`src/rtl/wavetable_bank_scheduler_pkg.sv`:
```
// Shared constants for the wavetable bank scheduler: geometry, FSM encoding
// and the bit layout of the status word.
package wavetable_bank_scheduler_pkg;

    localparam int NUM_VOICES = 3;
    localparam int NUM_BANKS  = 4;
    localparam int ADDRWIDTH  = 8;
    localparam int DATAWIDTH  = 16;
    localparam int BANKWIDTH  = 2;

    localparam logic [0:0] ST_IDLE    = 1'b0;
    localparam logic [0:0] ST_PENDING = 1'b1;

    // status = {pending[2:0], forced_sticky[2:0], 4'b0, rbank[5:0]}
    localparam int STAT_RBANK_LSB  = 0;
    localparam int STAT_FORCED_LSB = 10;
    localparam int STAT_PEND_LSB   = 13;

endpackage

```
`src/rtl/wavetable_bank_scheduler_voice_swap_fsm.sv`:
```
// Per-voice bank-swap controller: holds the active read bank, the pending bank
// and the forced-swap watchdog. Swaps are applied on wrap or watchdog expiry.
module voice_swap_fsm
    import wavetable_bank_scheduler_pkg::*;
#(
    parameter int TIMEOUT_W = 20
) (
    input  logic                 clk,
    input  logic                 rst,
    input  logic                 commit,
    input  logic [BANKWIDTH-1:0] commit_bank,
    input  logic                 wrap,
    output logic [BANKWIDTH-1:0] rbank,
    output logic                 pending,
    output logic [BANKWIDTH-1:0] pending_bank,
    output logic                 forced,
    output logic                 swap_done
);

    logic [0:0]           state;
    logic [TIMEOUT_W-1:0] wd;
    logic                 wd_sat;

    assign wd_sat  = &wd;
    assign pending = (state == ST_PENDING);

    always_ff @(posedge clk) begin
        if (rst) begin
            state        <= ST_IDLE;
            rbank        <= '0;
            pending_bank <= '0;
            wd           <= '0;
            forced       <= 1'b0;
            swap_done    <= 1'b0;
        end else begin
            swap_done <= 1'b0;
            case (state)
                ST_IDLE: begin
                    if (commit) begin
                        if (commit_bank == rbank) begin
                            swap_done <= 1'b1;
                        end else begin
                            state        <= ST_PENDING;
                            pending_bank <= commit_bank;
                            wd           <= '0;
                        end
                    end
                end
                ST_PENDING: begin
                    if (wrap || wd_sat) begin
                        rbank     <= pending_bank;
                        swap_done <= 1'b1;
                        forced    <= !wrap;
                        // A commit landing on the swap cycle is judged against the new rbank.
                        if (commit && (commit_bank != pending_bank)) begin
                            pending_bank <= commit_bank;
                            wd           <= '0;
                        end else begin
                            state <= ST_IDLE;
                        end
                    end else if (commit) begin
                        if (commit_bank == rbank) begin
                            state     <= ST_IDLE;
                            swap_done <= 1'b1;
                        end else begin
                            pending_bank <= commit_bank;
                            wd           <= '0;
                        end
                    end else begin
                        wd <= wd + 1'b1;
                    end
                end
                default: state <= ST_IDLE;
            endcase
        end
    end

endmodule

```
`src/rtl/wavetable_bank_scheduler.sv`:
```
// Routes host wavetable writes to non-playing banks and owns each voice's
// read-bank select, deferring bank swaps to the voice's waveform wrap.
module wavetable_bank_scheduler
    import wavetable_bank_scheduler_pkg::*;
#(
    parameter int TIMEOUT_W = 20
) (
    input  logic                      clk,
    input  logic                      rst,
    input  logic                      wr_valid,
    input  logic [1:0]                wr_voice,
    input  logic [BANKWIDTH-1:0]      wr_bank,
    input  logic [ADDRWIDTH-1:0]      wr_addr,
    input  logic [DATAWIDTH-1:0]      wr_data,
    input  logic                      commit_valid,
    input  logic [1:0]                commit_voice,
    input  logic [BANKWIDTH-1:0]      commit_bank,
    input  logic [NUM_VOICES-1:0]     wrap,
    output logic [NUM_VOICES-1:0]     ram_we,
    output logic [BANKWIDTH-1:0]      ram_wbank,
    output logic [ADDRWIDTH-1:0]      ram_waddr,
    output logic [DATAWIDTH-1:0]      ram_wdata,
    output logic [2*NUM_VOICES-1:0]   rbank,
    output logic                      wr_err,
    output logic [NUM_VOICES-1:0]     swap_done,
    output logic [DATAWIDTH-1:0]      status
);

    logic [NUM_VOICES-1:0] pending;
    logic [NUM_VOICES-1:0] forced;
    logic [BANKWIDTH-1:0]  pending_bank [NUM_VOICES];

    for (genvar v = 0; v < NUM_VOICES; v++) begin : g_voice
        voice_swap_fsm #(.TIMEOUT_W(TIMEOUT_W)) u_fsm (
            .clk          (clk),
            .rst          (rst),
            .commit       (commit_valid && (commit_voice == 2'(v))),
            .commit_bank  (commit_bank),
            .wrap         (wrap[v]),
            .rbank        (rbank[2*v +: 2]),
            .pending      (pending[v]),
            .pending_bank (pending_bank[v]),
            .forced       (forced[v]),
            .swap_done    (swap_done[v])
        );
    end

    // Legality uses the registered (pre-commit) voice state, so a write to a
    // bank committed in the same cycle still goes through.
    logic                  voice_ok;
    logic [BANKWIDTH-1:0]  sel_rbank;
    logic                  sel_pending;
    logic [BANKWIDTH-1:0]  sel_pbank;
    logic                  accept;
    logic [NUM_VOICES-1:0] we_onehot;

    always_comb begin
        voice_ok    = 1'b0;
        sel_rbank   = '0;
        sel_pending = 1'b0;
        sel_pbank   = '0;
        we_onehot   = '0;
        for (int v = 0; v < NUM_VOICES; v++) begin
            if (wr_voice == 2'(v)) begin
                voice_ok     = 1'b1;
                sel_rbank    = rbank[2*v +: 2];
                sel_pending  = pending[v];
                sel_pbank    = pending_bank[v];
                we_onehot[v] = 1'b1;
            end
        end
    end

    assign accept = wr_valid && voice_ok && (wr_bank != sel_rbank) &&
                    !(sel_pending && (wr_bank == sel_pbank));

    always_ff @(posedge clk) begin
        if (rst) begin
            ram_we    <= '0;
            ram_wbank <= '0;
            ram_waddr <= '0;
            ram_wdata <= '0;
            wr_err    <= 1'b0;
        end else begin
            ram_we <= accept ? we_onehot : '0;
            wr_err <= wr_valid && !accept;
            if (accept) begin
                ram_wbank <= wr_bank;
                ram_waddr <= wr_addr;
                ram_wdata <= wr_data;
            end
        end
    end

    always_comb begin
        status = '0;
        status[STAT_RBANK_LSB  +: 2*NUM_VOICES] = rbank;
        status[STAT_FORCED_LSB +: NUM_VOICES]   = forced;
        status[STAT_PEND_LSB   +: NUM_VOICES]   = pending;
    end

endmodule

```
`config.mk`:
```
export PLATFORM = asap7
export DESIGN_NAME = wavetable_bank_scheduler
export DESIGN_NICKNAME = d
export VERILOG_FILES = /design/src/rtl/wavetable_bank_scheduler_pkg.sv /design/src/rtl/wavetable_bank_scheduler_voice_swap_fsm.sv /design/src/rtl/wavetable_bank_scheduler.sv
export SDC_FILE = /design/constraint.sdc
export NUM_CORES = 1
export LEC_CHECK = 0
export ABC_CLOCK_PERIOD_IN_PS = 322
export BUFFER_PORTS_ARGS = -buffer_cell BUFx2_ASAP7_75t_R
export CORE_MARGIN = 1
export CORE_UTILIZATION = 39
export CORNER = TC
export CTS_CLUSTER_DIAMETER = 5
export DETAILED_ROUTE_END_ITERATION = 10
export GPL_TIMING_DRIVEN = 0
export SYNTH_ARGS = -nofsm -noshare
export SYNTH_HDL_FRONTEND = slang
export SYNTH_SLANG_ARGS = --single-unit
```
`constraint.sdc`:
```
# times in ps, capacitances in fF
create_clock -name clk -period 322 [get_ports clk]
set_clock_uncertainty 15 [all_clocks]
set_input_delay 64.4 -clock clk [delete_from_list [all_inputs] [get_ports clk]]
set_output_delay 64.4 -clock clk [all_outputs]
set_load 2 [all_outputs]
```
==> impl_metrics.json, run 1 <==
{
  "status": "finished with violations",
  "violations": "negative setup slack",
  "cts-buffers-inserted": 9,
  "cts_tree": "built",
  "viasPerCell": 7.08,
  "synth_area_um2": 99.7,
  "nNetsFinal": 1031,
  "switching_share_pct": 32.2,
  "p_seq_share_pct": 51.5,
  "r2r-end": "g_voice[1].u_fsm.wd[18]",
  "dr_wl_m3_um": 1060,
  "path_cells": "OR4x1, OR5x1, BUFx6f, OA211x2, AND3x1, OR4x1, OA211x2",
  "period_minus_slack_ps": 345,
  "insertion_delay_ps": 73,
  "setup_ws_ps": -23.1,
  "die-width_um": 18.0,
  "gp_congestion": 0.535,
  "wl_m2_um": 1010,
  "portBuffers": 85,
  "grtUsageTotal_pct": 8.41,
  "grt_overflow": 0,
  "rsz0062_at_grt": "yes",
  "share_comb_of_total_power_pct": 20.8,
  "min_path_type": "primary input to register",
  "fin_area_um2": 121,
  "crit_path_start_kind": "register",
  "busiest_layer": "M2",
  "clock_power_share_pct": 27.6,
  "hpwl_um": 1600,
  "m4_usage_pct": 1.91,
  "yosys_warnings": 1,
  "cts_htree_levels": 3,
  "antenna_left": 0,
  "period_share_pct": 107,
  "grt_max_degree": 22,
  "cpPeakStageDelay_ps": 67,
  "grt_pass1_wl_um": 3530,
  "first_pass_iters": 4,
  "die-height_um": 18.0,
  "crit_arrival_ps": 399,
  "start_util_pct": 39.9,
  "slew_headroom_pct": 75.1,
  "yosys_register_bits": 111,
  "async_flop_share_pct": 0,
  "setup_viol": 32,
  "m3_usage_pct": 16.0,
  "routedWlPerCell_um": 2.07,
  "clock-sinks": 111,
  "core_area_um2": 249,
  "placed_area_um2": 111,
  "diodes": 0,
  "row_count": 58,
  "synth_top_cell_by_area": "DFFHQNx1",
  "finalWirelength_um": 2310,
  "drive_above_1_share_pct": 41.8,
  "synth_area_leaders": "DFFHQNx1, AOI211x1, INVx1",
  "cp-end-kind": "register",
  "cp_max_fo": 8,
  "finalHoldViolCount": 0,
  "area_growth_pct": 21.7,
  "clock_path_buffers": 2,
  "tightest_slew_ps": 79.6,
  "r2r_slack_ps": -23,
  "gr-usage-m2_pct": 21.3,
  "grt_pass1_vias": 7020,
  "route.m4.wl_um": 179,
  "place_ws_ps": -55.1,
  "leakage_nw": 121,
  "crit_type": "register to register",
  "vias": 7882,
  "irDropWorstVdd_mv": 2.70,
  "reg2reg_depth": 7,
  "p_switching_mw": 0.275,
  "crit_required_ps": 376,
  "clk_pin_slew_worst_paths_ps": 37,
  "pin_count": 94,
  "p_per_area_nw_per_um2": 7040,
  "timing.rr.start": "g_voice[1].u_fsm.wd[11]",
  "drt_iter0_markers": 150,
  "synthTopCellsByCount": "INVx1, DFFHQNx1, BUFx2",
  "synth_flop_cell": "DFFHQNx1",
  "yosysMostFrequentCell": "INVx1",
  "synth_top_cell_area_share_pct": 32.5,
  "drv_slew": 0,
  "min_from": "wr_valid",
  "synth.distinct_cells": 38,
  "root_buffer": "BUFx4",
  "route.detailed.drc": 0,
  "ys_seq_area_share_pct": 32.5,
  "min_to": "wr_err",
  "cap_violations": 0,
  "min_path_cells": 3,
  "die_area_um2": 323,
  "avgSynthCellArea_um2": 0.123,
  "synthCells": 810,
  "fmax_mhz": 2900,
  "internal-power_mw": 0.579,
  "cp_slowest_cell": "DFFHQNx1"
}
-- registers in the layout (all words and copies together), names as in the netlist --
| signal | cells |
|---|---|
| g_voice.u_fsm.pending_bank | 6 |
| ram_wbank | 2 |
| ram_we | 3 |
| g_voice.u_fsm.pending | 3 |
| g_voice.u_fsm.swap_done | 3 |
| wr_err | 1 |
| ram_wdata | 16 |
| ram_waddr | 8 |
| g_voice.u_fsm.forced | 3 |
| g_voice.u_fsm.rbank | 6 |
| g_voice.u_fsm.wd | 60 |
-- cells by family (layout without fill, tap and decap cells) --
| family | count (synthesis) | after routing | share of synthesized area, % |
|---|---|---|---|
| compound gates | 237 | 237 | 29.8 |
| xor+xnor | 14 | 14 | 2.25 |
| buf+inv | 183 | 367 | 10.5 |
| flops | 111 | 111 | 32.5 |
| other cells | 1 | 4 | 0.0439 |
| simple gates | 264 | 264 | 24.9 |
-- how the worst max path moves through the flow --
stage | startpoint | to | slack [ps] | depth (start not counted)
4_1_cts | g_voice[1].u_fsm.wd[11] | g_voice[1].u_fsm.wd[18] | -21 | 7
2_1_floorplan | g_voice[1].u_fsm.wd[8] | g_voice[1].u_fsm.wd[14] | -29 | 8
3_5_place_dp | wr_voice[1] | wr_err | -55 | 9
3_3_place_gp | wr_voice[1] | wr_err | -54 | 9
5_1_grt | g_voice[1].u_fsm.wd[11] | g_voice[1].u_fsm.wd[18] | -29 | 7
6_report | g_voice[1].u_fsm.wd[11] | g_voice[1].u_fsm.wd[18] | -23 | 7
-- timing repair --
item / in CTS / in global routing
resized for setup: 23 / 9
setup buffers: 61 / 24
gates cloned: 3 / 0
pin swaps: 32 / 29
endpoints found under the hold margin: 2 / 0
endpoints found under the setup margin: 76 / 75
hold buffers: 2 / 0
-- worst max-delay path, delay by kind of cell, from the launching register on --
kind,cells,cell delay [ps]
compound gates,2,80
simple gates,4,156
flops,1,67
buf+inv,1,24
-- cells in the final DEF (no fill, tap or decap), types with 14 or more instances in the layout --
cell type  Yosys  routed
BUFx3         12      90
NOR2x1        16      16
NAND2x1       44      41
AND3x1        48      48
DFFHQNx1     111     111
OAI21x1       31      31
AO21x1        37      36
AOI211x1      43      43
OR2x2         21      18
OA211x2       42      42
AOI21x1       14      14
BUFx2         55     129
OR3x1         52      49
OR4x1         31      31
INVx1        112     108
AND2x2        25      22
OA21x2        40      40
BUFx6f         3      17
-- power by group through the flow --
stage	sequential, mW	combinational [mW]	clock [mW]
floorplan	0.459	0.124	0
global placement	0.461	0.164	0
detailed placement	0.461	0.164	0
CTS	0.441	0.176	0.239
global route	0.441	0.187	0.250
finish	0.440	0.178	0.236
-- metal layers --
layer	up-vias	share of wire [%]
M1	3175	-
M2	4263	44
M3	387	46
M4	57	7.8
M5	0	2.4
M6	0	0
M7	-	0
-- cell type report --
class                      count  area (µm²)
clock buffer                   9       0.919
tap                          116        3.38
tie                            4       0.175
sequential                   111        32.4
inverter                     112        4.96
fill                        1372         128
buffer                        65        6.04
multi-input combinational    515        57.4
timing repair buffer         174        14.4
clock inverter                 7        1.66
-- stage by stage --
stage	utilization (%)	total power [mW]	setup TNS [ps]	cells	hold WS (ps)
after global routing	48.6	0.878	-567	1113	5.72
after global placement	44.3	0.625	-2829	1014	43.2
after CTS	47.8	0.856	-366	1092	6.79
final	48.6	0.854	-283	1113	8.50
after detailed placement	44.3	0.625	-2832	1014	43.3
after floorplan	-	0.583	-531	813	41.5
No activity file was read; power rests on OpenSTA's default activity.
==> run 2, diff against run 1 <==
CORE_UTILIZATION = 50   (was 39)
PLACE_DENSITY = 0.74   (was unset)
SYNTH_HIERARCHICAL = 1   (was unset)
SYNTH_MINIMUM_KEEP_SIZE = 0   (was unset)
==> run 2 against run 1 <==
The run now ends clean. Flip-flop and latch count unchanged. Fmax up 7.3%. Synthesized area up 8.3%. Highest routed layer unchanged. Setup slack better by 23 ps. Cell count up 3.2%. Die area down 14%. Via count up 11%. Sequential power down 3%. Global-route usage up 1.5 points.
==> impl_metrics.json, run 2 <==
{
  "status": "finished clean",
  "finalHoldViolCount": 0,
  "root_buffer": "BUFx4",
  "yosys_warnings": 35,
  "timing.rr.start": "g_voice[1].u_fsm/pending_bank[0]",
  "rsz0062_at_grt": "yes",
  "cpPeakStageDelay_ps": 70,
  "core_area_um2": 213,
  "p_per_area_nw_per_um2": 6800,
  "cp_slowest_cell": "DFFHQNx1",
  "ys_seq_area_share_pct": 30.0,
  "drive_above_1_share_pct": 37.0,
  "fin_area_um2": 127,
  "synth_top_cell_by_area": "DFFHQNx1",
  "slew_headroom_pct": 68.0,
  "portBuffers": 89,
  "clock-sinks": 111,
  "max_flop_register": "g_voice.u_fsm/wd",
  "min_path_cells": 3,
  "start_util_pct": 50.6,
  "min_to": "g_voice[2].u_fsm/forced",
  "insertion_delay_ps": 71,
  "finalWirelength_um": 2400,
  "synth_area_leaders": "DFFHQNx1, AOI221x1, OR3x1",
  "route.detailed.drc": 0,
  "grt_pass1_wl_um": 3680,
  "crit_path_start_kind": "register",
  "async_flop_share_pct": 0,
  "area_growth_pct": 17.7,
  "vias": 8767,
  "final_cell_mix": "BUFx2, INVx1, DFFHQNx1",
  "grt_overflow": 0,
  "die-width_um": 16.7,
  "yosysMostFrequentCell": "INVx1",
  "tightest_slew_ps": 102,
  "crit_top_cell": "BUFx6f",
  "top_regs": "g_voice.u_fsm/wd (60), ram_wdata (16), ram_waddr (8)",
  "hpwl_um": 1680,
  "gp_congestion": 0.568,
  "synth_area_um2": 108,
  "synthCells": 870,
  "crit_type": "register to register",
  "min_path_type": "primary input to register",
  "synth_top_cell_area_share_pct": 30.0,
  "row_count": 54,
  "min_from": "wrap[2]",
  "cts-buffers-inserted": 9,
  "grtUsageTotal_pct": 9.95,
  "viasPerCell": 7.63,
  "yosys_register_bits": 111,
  "period_minus_slack_ps": 322,
  "routedWlPerCell_um": 2.08,
  "cp_max_fo": 6,
  "grt_pass1_vias": 7578,
  "cap_violations": 0,
  "drv_slew": 0,
  "synth.distinct_cells": 41,
  "largest_reg_flops": 60,
  "fmax_mhz": 3110,
  "diodes": 0,
  "r2r-end": "wr_err",
  "die-height_um": 16.7,
  "n_fill_cell": 1161,
  "period_share_pct": 99.9,
  "cts_htree_levels": 3,
  "clk_pin_slew_worst_paths_ps": 35,
  "placed_area_um2": 118,
  "antenna_left": 0,
  "first_pass_iters": 4,
  "die_area_um2": 279,
  "post-route-util_pct": 59.5,
  "final_common_cell": "BUFx2",
  "r2r_slack_ps": 0.4,
  "avgSynthCellArea_um2": 0.124,
  "drt_iter0_markers": 162,
  "crit_arrival_ps": 365,
  "cts_tree": "built",
  "cp-end-kind": "register",
  "reg2reg_depth": 9,
  "grt_max_degree": 20,
  "setup_viol": 0,
  "nNetsFinal": 1075,
  "crit_required_ps": 366,
  "leakage_nw": 121,
  "synth_flop_cell": "DFFHQNx1",
  "irDropWorstVdd_mv": 3.27,
  "startpoint": "g_voice[1].u_fsm/pending_bank[0]",
  "synthTopCellsByCount": "INVx1, DFFHQNx1, OR3x1",
  "pin_count": 94,
  "clock_path_buffers": 2,
  "path_cells": "INVx2, NAND2x2, OA211x2, OR3x1, AO221x1, BUFx6f, NAND3x2, BUFx6f, AND3x2"
}
-- run 2: changes by cell type after synthesis, sizes merged, moves of 15 or more --
cell / delta
AOI221: +47
AOI211: -36
INV: +23
OR3: +17
OR5: +16
OA211: -15
-- run 2: worst max path at each step --
| stage | end | slack, ps | cells after the start |
|---|---|---|---|
| 2_1_floorplan | wr_err | -12 | 9 |
| 5_1_grt | wr_err | -5 | 9 |
| 3_5_place_dp | g_voice[2].u_fsm/wd[16] | -59 | 10 |
| 6_report | wr_err | 0.4 | 9 |
| 3_3_place_gp | g_voice[2].u_fsm/wd[16] | -58 | 10 |
| 4_1_cts | wr_err | -3 | 9 |
-- run 2: cells by family after synthesis --
group,count (synthesis),share of synthesized area [%]
AOI/OAI and AO/OA,257,31.2
buffers and inverters,205,11.3
and+or+nand+nor,276,24.6
other,1,0.0405
DFF,111,30.0
xor gates and xnor gates,20,2.97
-- run 2: power by group --
group	internal [mW]	total, mW	switching (mW)
Clock	0.123	0.278	0.155
Combinational	0.0687	0.158	0.0893
Sequential	0.420	0.428	0.00779
-- run 2: metal layers --
metal	routed length, µm	up-vias	global-route usage [%]
M2	935	4725	24.3
M4	229	69	2.19
M3	1160	523	19.3
M5	73	0	2.76
M1	-	3450	-
M7	0	-	0
M6	0	0	0
-- run 2: final cells by class --
type	count	area, µm²	area share, %
multi-input combinational	554	63.6	50.1
sequential	111	32.4	25.5
timing repair buffer	153	12.2	9.58
buffer	68	6.74	5.30
inverter	135	6.24	4.91
tap	108	3.15	2.48
clock buffer	11	1.79	1.41
clock inverter	5	0.729	0.574
tie	4	0.175	0.138
-- run 2: timing repair --
action | in CTS | in global routing
hold buffers | 1 | 0
pin swaps | 8 | 21
endpoints found under the hold margin | 1 | 0
endpoints found under the setup margin | 69 | 66
setup buffers | 21 | 41
resized for setup | 9 | 15
gates cloned | 1 | 1
-- run 2: stage by stage --
stage	power, mW	hold WS, ps	TNS [ps]	cells	setup WS, ps
detailed placement	0.597	45.6	-1964	1070	-58.7
global placement	0.596	46.1	-1890	1070	-58.4
global route	0.884	2.13	-24.7	1149	-5.30
floorplan	0.559	42.8	-15.3	873	-12.3
finish	0.864	4.19	0	1149	0.364
CTS	0.861	2.22	-3.49	1109	-2.84
-- run 2: worst max-delay path: cells and delay by family (launching register included) --
family / cells / cell delay (ps)
buffers and inverters: 3 / 66
AOI/OAI and AO/OA: 2 / 69
DFF: 1 / 70
and+or+nand+nor: 4 / 89
